## config.mk

```make
export PLATFORM = ihp-sg13g2
export DESIGN_NAME = reg_file_mp
export DESIGN_NICKNAME = d
export VERILOG_FILES = /design/src/rtl/reg_file_mp.sv
export SDC_FILE = /design/constraint.sdc
export NUM_CORES = 1
export LEC_CHECK = 0
export BUFFER_PORTS_ARGS = -buffer_cell sg13g2_buf_2
export CAP_MARGIN = 20
export CELL_PAD_IN_SITES_DETAIL_PLACEMENT = 1
export CELL_PAD_IN_SITES_GLOBAL_PLACEMENT = 1
export CORE_ASPECT_RATIO = 1.25
export CORE_MARGIN = 20
export CORE_UTILIZATION = 58
export DETAILED_ROUTE_END_ITERATION = 8
export PLACE_DENSITY = 0.88
export SYNTH_ARGS = -nofsm -noshare
export SYNTH_HDL_FRONTEND = slang
export SYNTH_SLANG_ARGS = --single-unit
```

## constraint.sdc

```tcl
create_clock -name clk -period 3.45 [get_ports clk]
set_input_delay 0.1725 -clock clk [delete_from_list [all_inputs] [get_ports clk]]
set_output_delay 0.1725 -clock clk [all_outputs]
set_load 0.03 [all_outputs]
```

## src/rtl/reg_file_mp.sv

```systemverilog
// reg_file_mp: multi-read-port register file with post-reset hardware clear sweep.
// Optional REG_FILE_ZERO_REG_EN hardwires entry 0 to zero.
module reg_file_mp #(
  parameter int DATA_W = 32,
  parameter int ADDR_W = 5,
  parameter int NUM_RD = 2
) (
  input  logic                     clk,
  input  logic                     rst,
  input  logic [NUM_RD*ADDR_W-1:0] rd_addr,
  output logic [NUM_RD*DATA_W-1:0] rd_data,
  input  logic                     we,
  input  logic [ADDR_W-1:0]        wr_addr,
  input  logic [DATA_W-1:0]        wr_data,
  output logic                     busy,
  output logic                     wr_drop
);
  localparam int DEPTH = 2 ** ADDR_W;
`ifdef REG_FILE_ZERO_REG_EN
  localparam bit ZERO_REG = 1'b1;
`else
  localparam bit ZERO_REG = 1'b0;
`endif
  typedef enum logic {CLEAR, IDLE} state_t;
  state_t state, state_next;
  logic [ADDR_W-1:0] clr_ptr;
  logic [DATA_W-1:0] mem [DEPTH];
  logic wr_ok;
  assign busy = state == CLEAR;
  assign wr_ok = we && !busy && !(ZERO_REG && wr_addr == '0);
  always_comb begin
    state_next = rst ? CLEAR : (busy && clr_ptr == '1) ? IDLE : state;
  end
  always_ff @(posedge clk) begin
    state   <= state_next;
    clr_ptr <= rst ? '0 : busy ? clr_ptr + 1'b1 : clr_ptr;
    wr_drop <= !rst && we && busy;
  end
  // the reset edge itself leaves the array alone; the sweep does the zeroing
  always_ff @(posedge clk) begin
    if (!rst && busy) mem[clr_ptr] <= '0;
    else if (!rst && wr_ok) mem[wr_addr] <= wr_data;
  end
  always_comb begin
    rd_data = '0;
    for (int i = 0; i < NUM_RD; i++) begin
      rd_data[i*DATA_W +: DATA_W] =
        (busy || (ZERO_REG && rd_addr[i*ADDR_W +: ADDR_W] == '0)) ? '0 :
        (we && wr_addr == rd_addr[i*ADDR_W +: ADDR_W]) ? wr_data :
        mem[rd_addr[i*ADDR_W +: ADDR_W]];
    end
  end
endmodule
```

After elaboration in Yosys (flattened, before gate mapping)
Memory sizes are Yosys's and may differ from the RTL's.
Cells that the tools add are included.
{ "word_totals": {"memories": 1, "ram_bits": 1024, "out_inout_bits": 66, "register_bits": 7} }
{ "op_classes": {"eq_ne": 3, "bitwise": 1, "n_addsub": 1, "mux": 12, "n_reduce_logical": 10} }
{ "memory_table": {"columns": ["name", "depth", "word_bits", "rd", "rd_ports_with_merged_regs", "write_ports", "line", "rtl"], "rows": [
  ["mem", 32, 32, 2, 0, 1, "27", "logic [DATA_W-1:0] mem [DEPTH];"]
]} }
{ "ops": {"columns": ["operator", "count"], "rows": [
  ["two-way mux 32 bit", 5],
  ["OR reduction 32 bit", 1],
  ["equality test 5 bit", 2],
  ["logical AND 1 bit", 8],
  ["two-way mux 1 bit", 6],
  ["adder 5 x 1 -> 5 bit, second input constant", 1],
  ["equality test 5 bit, second input constant", 1],
  ["two-way mux 5 bit", 1],
  ["logical NOT 1 bit", 1],
  ["inverter 1 bit", 1]
]} }

Logic depth before layout (Yosys ltp)
Gate-level depths: netlist of run 1.
{ "logic_depth": {"depth_word": 7, "ltp_mapped": 12, "mapped_depth_nobuf": 6} }

Worst setup path after synthesis of run 1
OpenSTA, ideal clock, no wires.
{ "synth_path": {"kind": "input to output", "from": "input rd_addr[2]", "to": "output rd_data[22]", "t_required_ns": 3.277, "path_buffers": 4, "slack_ns": 1.953, "path_stages": 8, "t_arrival_ns": 1.325, "path_cell_list": "buf_4 > buf_8 > buf_8 > buf_4 > mux4_1 > mux2_1 > a221oi_1 > a21oi_1"} }
{ "synth_via": {"elab_chain_cells": 4, "word_cells_on_any_way": 5, "cone_classes": "1 x eq/ne; 2 x mux; 1 x reduce/logical; 1 x memory"} }
{ "synth_lines": {"columns": ["item", "line", "rtl"], "rows": [
  ["from (decl)", "10", "input logic [NUM_RD*ADDR_W-1:0] rd_addr,"],
  ["parallel branches: the longest is 2 deep, another holds memory (32 x 32 bit)", null, null],
  ["two-way mux 32 bit *", "49", "(we && wr_addr == rd_addr[i*ADDR_W +: ADDR_W]) ? wr_data :"],
  ["two-way mux 32 bit *", "48", "(busy || (ZERO_REG && rd_addr[i*ADDR_W +: ADDR_W] == '0)) ? '0 :"],
  ["to (decl)", "11", "output logic [NUM_RD*DATA_W-1:0] rd_data,"]
]} }
Mark *: on every way between the ends.

Worst setup path in the final report of run 1
{ "layout_path": {"from": "register state", "to": "memory mem[25][23]"} }
{ "layout_via": {"elab_chain_cells": 7, "word_cells_on_any_way": 13, "cone_classes": "8 x mux; 1 x bitwise; 4 x reduce/logical"} }
{ "layout_lines": {"columns": ["item", "line", "rtl"], "rows": [
  ["from (decl)", "25", "state_t state, state_next;"],
  ["from (signal assigned)", "35", "state <= state_next;"],
  ["logical AND 1 bit", "30", "assign wr_ok = we && !busy && !(ZERO_REG && wr_addr == '0);"],
  ["logical AND 1 bit", "42", "else if (!rst && wr_ok) mem[wr_addr] <= wr_data;"],
  ["two-way mux 1 bit", "42", null],
  ["two-way mux 1 bit", "41", "if (!rst && busy) mem[clr_ptr] <= '0;"],
  ["two-way mux 1 bit (implied by the code)", "42", null],
  ["OR reduction 32 bit (no line)", null, null],
  ["two-way mux 32 bit (no line) (tied with other cells)", null, null],
  ["to (decl)", "27", null]
]} }
Several ways; a longest one is shown, not always the timed one.

==> results.txt, run 1 <==
The flow ran to the end, but the final reports show violations. The checks that failed: fanout limit. The number of nets with antenna violations after routing is 0. The count of unique library cells instantiated by Yosys is 37. The die span in x came out at roughly 430 µm. The number of pins with negative max-slew slack in the final report was 0. The hold violation count in the final report is 0. The reported max-cap violation count came out at 0.

The effective utilization at floorplan came out at between 50 and 60%. Sequential cells were found to cover between 40% and 50% of the synthesized design area. The maximum number of pins on one net before global-route repair came out at 17.

The number of buffers inserted for hold repair after clock tree synthesis came out at 9. Setup repair after global routing left no endpoint under its margin. Of all cell types, the one taking the most synthesized area is dfrbpq_1.

The leakage power came out at 4320 nW. Sorting the synthesized cells by area gives the leading types as dfrbpq_1, mux4_1, o21ai_1. Net switching is a little under a fifth of the power. The worst setup path is captured at a flop. The share of total power dissipated in the clock network is between 30 and 40%. The number of global-route vias before repair is about 52000.

The total CTS buffers came out at around 180. The die height came out at 527 µm. The area of the mapped netlist is ~0.11 mm². The flop and latch count out of synthesis came out at 1031.

The number of DRC markers in iteration 0 is 8063. The maximum clock skew at final layout is ~0.029 ns. The period utilization is 98.6%. After synthesis, the largest family of logic cells by area is multiplexers.

In this run the power density over the cells is between 200 and 300 mW/mm². The total global-route track usage is about a fifth. The post-layout instance count excluding filler cells is roughly 6600. The analysis attributes to net switching a power of between 5 and 6 mW. In this run the biggest area consumer among cell types represents 46.0% of the synthesized area.

After legalization and detailed placement, the total HPWL measured between 200000 and 250000 µm. The clock tree root driver cell is buf_16. The H-tree level count came out at 5. In this run the worst hold path is classified as in -> reg. Multiplexer cells account for roughly a fifth of the synthesized area.

The time the worst path needs with I/O delays and setup is approximately 3.4 ns. The share of power burned in registers came out at roughly 54%. The count of TritonRoute iterations in the first routing pass is 5. The final setup violation count came out at 0.

The number of max-fanout violations in the final report came out at 2. The largest single stage delay on the critical path is between 0.9 and 1 ns. The clock transition at the register clock pins on the worst setup and hold paths after CTS is approximately 0.030 ns. The routed via count divided by cell count is between 8 and 9. The data required time at the worst endpoint came out at ~3.7 ns.

The mean routed wirelength per cell is around 61 µm. The final hold slack is 0.104 ns. STA classifies the critical path startpoint as a flop. After Yosys synthesis, and, or, nand and nor cells account for roughly a tenth of the synthesized area. The top achievable clock speed is slightly below 300 MHz.

Summed over all layers, the routed wires come to around 400000 µm. The first global-routing pass estimated 511000 µm of wire. Measured on the finished design, the core utilization comes to 63.6%. For this run, the leading register cell type out of synthesis is dfrbpq_1. In this design, the largest share of critical-path delay is due to buffers and inverters. The proportion of layout cells with a drive suffix above 1 came out at under 10%.

The total of buffers placed on input and output ports is between 100 and 150. The placed cell count is ~6400. The post-synthesis cell count is about 5000. The total cell area at the placement stage is roughly 0.11 mm². The setup path with the least slack is of type reg -> reg. The share of the synthesized netlist area taken by xor and xnor gates is less than 1%. The signal on the critical path passes through inv_4 > nor3_1 > buf_2 > buf_1 > nand2_1 > buf_1 > buf_1 > buf_1 > o21ai_1. The die covers ~0.23 mm². In this run the worst path has a maximum fanout of 7. The complex-gate fraction of the synthesized area is 11.2%. The internal power of the cells is around 25 mW. The total via count in the routed design is between 50000 and 60000. The post-synthesis to final-layout area growth is 8.84%. Together, buffers and inverters on the worst path number 6.

The standard cell core area came out at about 0.19 mm². In this run the count of I/O pins placed on the die edge is about 120. The well-tap cell count is 0. The number of cells upsized or downsized after cts came out at 0. The share of power burned in combinational logic is 6.3%.

The initial antenna violation count came out at 1. The wire length on Metal2 came out at approximately 170000 µm. The slew at the pin closest to its max-slew limit is approximately 1.3 ns. Summed over all nets, wire length on Metal4 after detailed routing comes to ~78000 µm. The number of rows created at floorplan came out at between 100 and 150.

Clock tree synthesis found a total of approximately 1000 sinks. The CTS tree is built. The largest individual stage delay along the critical path comes from the cell nor3_1.

The clock latency on the worst-skew pair came out at between 0.4 and 0.5 ns. The worst slew margin relative to its limit is 50.0%. In the detailed route, the total length drawn on Metal3 is 148000 µm. Data arrives at the worst endpoint at ~3.7 ns.

The sum of negative setup slack is 0 ns. With fillers left out, the area of the finished cells amounts to approximately 0.12 mm². The routability-driven placement congestion ratio is slightly below 0.5. The synthesized area per cell came out at around 22 µm². The number of warnings reported in the yosys synthesis log is 1. The global-route congestion overflow total is 0.

The number of buffers between clock root and the deepest sink is 4. The number of buffers added for setup after CTS came out at 0. The post-layout net count came out at approximately 6600. By instance count, the cell type seen most on the critical path is buf_1.

For this run, design rule violations remaining after detail routing come to 0. The peak supply drop came out at about 10 mV.
==> tightest hold or removal path, stage by stage <==
cell and delay (ns):
buf_2 0.09, nand2_1 0.14, o21ai_1 0.10
==> synth_stat cells, types with 46 or more instances <==
cell,instances
mux2_1,79
o21ai_1,1148
nand3_1,47
nor2_1,57
dfrbpq_1,1031
buf_16,155
nand2_2,53
nand2_1,1034
buf_4,105
a22oi_1,55
mux4_1,542
buf_8,115
and2_1,46
nand2b_1,81
a21oi_1,113
buf_2,178
==> flip-flops by register name, indices dropped and copies added, names as in the netlist <==
signal and cells:
state 1, clr_ptr 5, mem 1024, wr_drop 1
==> metrics by stage <==
step                      setup slack, ns  power, mW
after floorplan                      1.95       17.9
after global placement              0.616       18.2
after detailed placement            0.549       18.2
after CTS                           0.422       29.7
after global routing                0.165       30.7
final                              0.0487       30.5
==> worst paths after layout <==
| path | startpoint | endpoint | slack (ns) | depth (start not counted) |
|---|---|---|---|---|
| setup / recovery | state | mem[25][23] | 0.05 | 9 |
| hold reg to reg | mem[6][3] | mem[6][3] | 0.30 | 2 |
| setup reg to reg | state | mem[25][23] | 0.05 | 9 |
| hold / removal | wr_data[29] | mem[12][29] | 0.10 | 3 |
==> layout by cell type, fill, tap and decap left out <==
cell type | synthesis | layout
a21o_1 | 9 | 9
a21oi_1 | 113 | 113
a221oi_1 | 13 | 13
a22oi_1 | 55 | 55
and2_1 | 46 | 46
and2_2 | 1 | 1
and3_1 | 4 | 4
antennanp | 0 | 10
buf_1 | 38 | 723
buf_16 | 155 | 179
buf_2 | 178 | 159
buf_4 | 105 | 7
buf_8 | 115 | 4
dfrbpq_1 | 1031 | 1031
dlygate4sd3_1 | 0 | 20
inv_1 | 43 | 44
inv_2 | 1 | 1
inv_4 | 1 | 1
mux2_1 | 79 | 79
mux2_2 | 36 | 36
mux4_1 | 542 | 542
nand2_1 | 1034 | 1034
nand2_2 | 53 | 53
nand2b_1 | 81 | 81
nand3_1 | 47 | 47
nand3b_1 | 3 | 3
nand4_1 | 1 | 1
nor2_1 | 57 | 57
nor2_2 | 7 | 7
nor2b_1 | 9 | 9
nor2b_2 | 2 | 2
nor3_1 | 14 | 14
nor4_1 | 3 | 3
o21ai_1 | 1148 | 1148
or2_1 | 3 | 3
or3_1 | 1 | 1
tiehi | 1 | 1031
xnor2_1 | 4 | 4
xor2_1 | 10 | 10
==> cell type report <==
| class | instances | area (µm²) |
|---|---|---|
| antenna | 10 | 54.4 |
| clock buffer | 179 | 8120 |
| clock inverter | 1 | 5.44 |
| fill | 11000 | 68600 |
| inverter | 45 | 252 |
| multi-input combinational | 3375 | 45900 |
| sequential | 1031 | 50500 |
| tie | 1031 | 7480 |
| timing repair buffer | 913 | 7210 |
==> cell families after synthesis <==
kind of cell | after synthesis
AO/OA/AOI/OAI | 1338
XOR/XNOR | 14
buffers and inverters | 636
flip-flops | 1031
multiplexers | 657
other | 1
AND/OR/NAND/NOR | 1366
==> power groups by stage <==
stage	Sequential (mW)	Clock [mW]	Combinational (mW)
5_1_grt	16.5	12.3	1.97
3_5_place_dp	16.6	0	1.65
3_3_place_gp	16.6	0	1.62
2_1_floorplan	16.6	0	1.40
6_report	16.5	12.1	1.93
4_1_cts	16.5	11.5	1.72
==> metal layers <==
layer | part of all wire (%) | global-route usage [%]
Metal2 | 42 | 49.4
Metal5 | 0.88 | 0.172
Metal4 | 20 | 7.20
Metal3 | 37 | 27.7
Note: power is estimated with default switching activity, not from simulation.
==> inputs of run 2 (changes only) <==
==> config.mk (replaced) <==
export PLATFORM = ihp-sg13g2
export DESIGN_NAME = reg_file_mp
export DESIGN_NICKNAME = d
export VERILOG_FILES = /design/src/rtl/reg_file_mp.sv
export SDC_FILE = /design/constraint.sdc
export NUM_CORES = 1
export LEC_CHECK = 0
export BUFFER_PORTS_ARGS = -buffer_cell sg13g2_buf_2
export CAP_MARGIN = 20
export CORE_ASPECT_RATIO = 1.25
export CORE_MARGIN = 20
export CORE_UTILIZATION = 65
export DETAILED_ROUTE_END_ITERATION = 8
export PLACE_DENSITY = 0.85
export REMOVE_ABC_BUFFERS = 1
export SYNTH_ARGS = -nofsm -noshare
export SYNTH_HDL_FRONTEND = slang
export SYNTH_SLANG_ARGS = --single-unit
==> results.txt, run 2 (synthesis gave the netlist of run 1 again) <==
The critical-path maximum fanout is 8. The total via count in the routed design is ~49000. The worst-case setup slack after placement is between 0.8 and 0.9 ns. Data on the critical path arrives at its endpoint at around 2.5 ns.

Across the VDD grid, the largest voltage drop is between 9 and 10 mV. The DRC violation count after routing came out at 0. The area enclosed by the die boundary is 0.204 mm². The routed via count divided by cell count is roughly 7.4. The register ranked first by flip-flop count is mem. The largest registers in the layout are mem x1024, clr_ptr x5. The global-route congestion overflow total is 0. The worst setup path is launched from a primary input.

The maximum clock skew at final layout is approximately 0.013 ns. Compared with the post-synthesis result, the final layout area differs by 8.76%. Adding up every negative setup slack in the final design gives 0 ns. CTS placed an instance of buf_16 at the clock tree root.

Power spread over the standard cell area amounts to 248 mW/mm². The net switching fraction of the power is about 16%. The well-tap cell count came out at 0. The number of rows created at floorplan came out at between 100 and 150. The total wire length after detailed routing came out at between 200000 and 300000 µm. TritonCTS built the clock tree.

The worst setup path is captured at a primary output. During I/O placement, the number of pins put on the boundary was approximately 120. Summed over all cells, the static leakage comes to 3860 nW. The die span in x is 408 µm.

The critical path crosses 11 cells after its start point. The total of buffers placed on input and output ports is between 100 and 150. Counting every sink on the clock net gives slightly above 1000. The footprint of the multi-input gates is between 0.04 and 0.05 mm². Across the whole layout, storage elements account for around 0.051 mm². The total area inside the core boundary comes to about 0.17 mm². The effective utilization at floorplan is between 60% and 70%. The net load switching power came out at around 4.8 mW. The data required time at the worst endpoint is approximately 3.3 ns.

In this design, the largest share of critical-path delay is due to buffers and inverters. The H-tree generated during clock tree synthesis spans 5 levels. The post-layout net count is roughly 6600.

The final setup violation count is 0. The number of buffers between clock root and the deepest sink came out at 4. The time the worst path needs with I/O delays and setup came out at 2.65 ns. The clock reaches the later pin of the worst-skew pair after about 0.42 ns. Traced cell by cell, the critical path runs through buf_2 > buf_2 > xor2_1 > nor4_1 > nand3_1 > buf_8 > buf_2 > buf_1 > o21ai_1 > a21oi_1 > buf_2.

The library cell used most frequently in the layout, excluding fill and tap cells, is o21ai_1. The mean routed wirelength per cell is between 40 and 50 µm. The share of power burned in combinational logic is under 10%. The final worst setup slack came out at 0.800 ns. The proportion of layout cells with a drive suffix above 1 is slightly below 7%. The antenna cell count came out at 0.

The reg-to-reg setup timing slack came out at roughly 0.9 ns. The start-to-end type of the worst setup path is in -> out. The share of power burned in the clock network is about two fifths. The detailed placer's ending HPWL is between 150000 and 200000 µm.

The largest incremental delay on the critical path came out at approximately 0.75 ns. The initial antenna violation count is 2. In the layout the commonest cells are o21ai_1, nand2_1, dfrbpq_1, tiehi, buf_1. The clock transition at the register clock pins on the worst setup and hold paths after CTS came out at 0.02 ns. Based on the critical path, the design can be clocked at up to roughly 380 MHz. Once detail routing completed, the nets flagged for antenna violations numbered 0.

The standard cell with the maximum stage delay on the critical path is nand3_1. The final reports fail on fanout limit. The flip-flop count of the largest register, all copies and words added came out at 1024. The number of clock buffers added by TritonCTS is 178. The die is around 500 µm tall. The fill cell instance count of the final layout is around 6400.

The worst hold path belongs to the class in -> reg. The reported max-cap violation count is 0. The total power of the final layout came out at ~30 mW. The slew at the pin closest to its max-slew limit is 0.910 ns. The pre-antenna-repair detailed-routing pass consisted of 7 iterations. The number of global-route vias before repair is 45300.

The flow ran to the end, but the final reports show violations. The number of DRC markers in iteration 0 is 4993. The number of max-fanout violations in the final report is 1.

The worst-case reg-to-reg path depth is 9. Sequential cells burn a little under three fifths of the power. The internal portion of the total power is about 25 mW. The worst hold path passes through 3 cells. Entering global routing, the biggest net connects 17 pins. The number of pins with negative max-slew slack in the final report was 0. The critical path contains buffers and inverters numbering 6 combined. Measured against its own limit, the worst slew margin works out to 63.7%. Global routing used ~17% of the available tracks. The hold violation count in the final report came out at 0. The routability-driven placement congestion ratio came out at about 0.51.

The first global-routing pass estimated roughly 390000 µm of wire. Setup repair after global routing left no endpoint under its margin. The worst path uses between 70 and 80% of the clock period. The dominant cell type by count on the critical path is buf_2. After clock tree synthesis, the setup repair step added 0 buffers.
==> run 2: metal layers <==
| metal | wire length [µm] | track usage (%) | vias up | share of wire, % |
|---|---|---|---|---|
| Metal1 | - | - | 21600 | - |
| Metal2 | 125000 | 41.6 | 23200 | 46 |
| Metal3 | 106000 | 23.4 | 4002 | 39 |
| Metal4 | 37800 | 3.65 | 139 | 14 |
| Metal5 | 1180 | 0.0567 | - | 0.44 |
==> run 2: power by group through the flow <==
stage / combinational [mW] / clock [mW] / sequential [mW]
after floorplan: 0.979 / 0 / 16.6
after global placement: 1.60 / 0 / 16.6
after detailed placement: 1.62 / 0 / 16.6
after CTS: 1.66 / 11.3 / 16.5
after global routing: 1.80 / 11.7 / 16.5
final: 1.73 / 11.4 / 16.5
==> run 2: cell type report <==
cell class,instances,area share (%)
Inverter,45,0.211
Multi-Input combinational cell,3375,38.4
Tie cell,1031,6.26
Sequential cell,1031,42.3
Timing Repair Buffer,911,6.01
Clock inverter,1,0.00456
Clock buffer,179,6.80
==> run 2: worst register-to-register path: stages (launching register included) <==
cell      delay [ns]
dfrbpq_1        0.25
nand3b_1        0.36
mux2_2          0.27
nor2b_2         0.22
nand2_2         0.28
buf_1           0.32
buf_1           0.23
buf_1           0.25
nand2_1         0.12
o21ai_1         0.09
==> run 2: path summary, 6_finish.rpt <==
path	from	end
worst max-delay path	rd_addr[2]	rd_data[6]
worst min-delay path	wr_data[0]	mem[5][0]
worst max register to register	state	mem[22][20]
worst min register to register	mem[2][4]	mem[2][4]
==> run 2: metrics by stage <==
step                area, µm²  utilization, %  hold slack, ns  std cells
CTS                    119000            71.7         0.00995       6569
global placement       111000            66.6           0.280       6372
detailed placement     111000            66.6           0.287       6372
finish                 119000            71.7           0.115       6573
global route           119000            71.7         0.00114       6573
floorplan              104000               -           0.225       5482
==> run 2: timing repair <==
action / 4_1_cts / 5_1_grt
hold endpoints to repair: 48 / 6
hold buffers: 17 / 4
gates resized for setup: 0 / 0
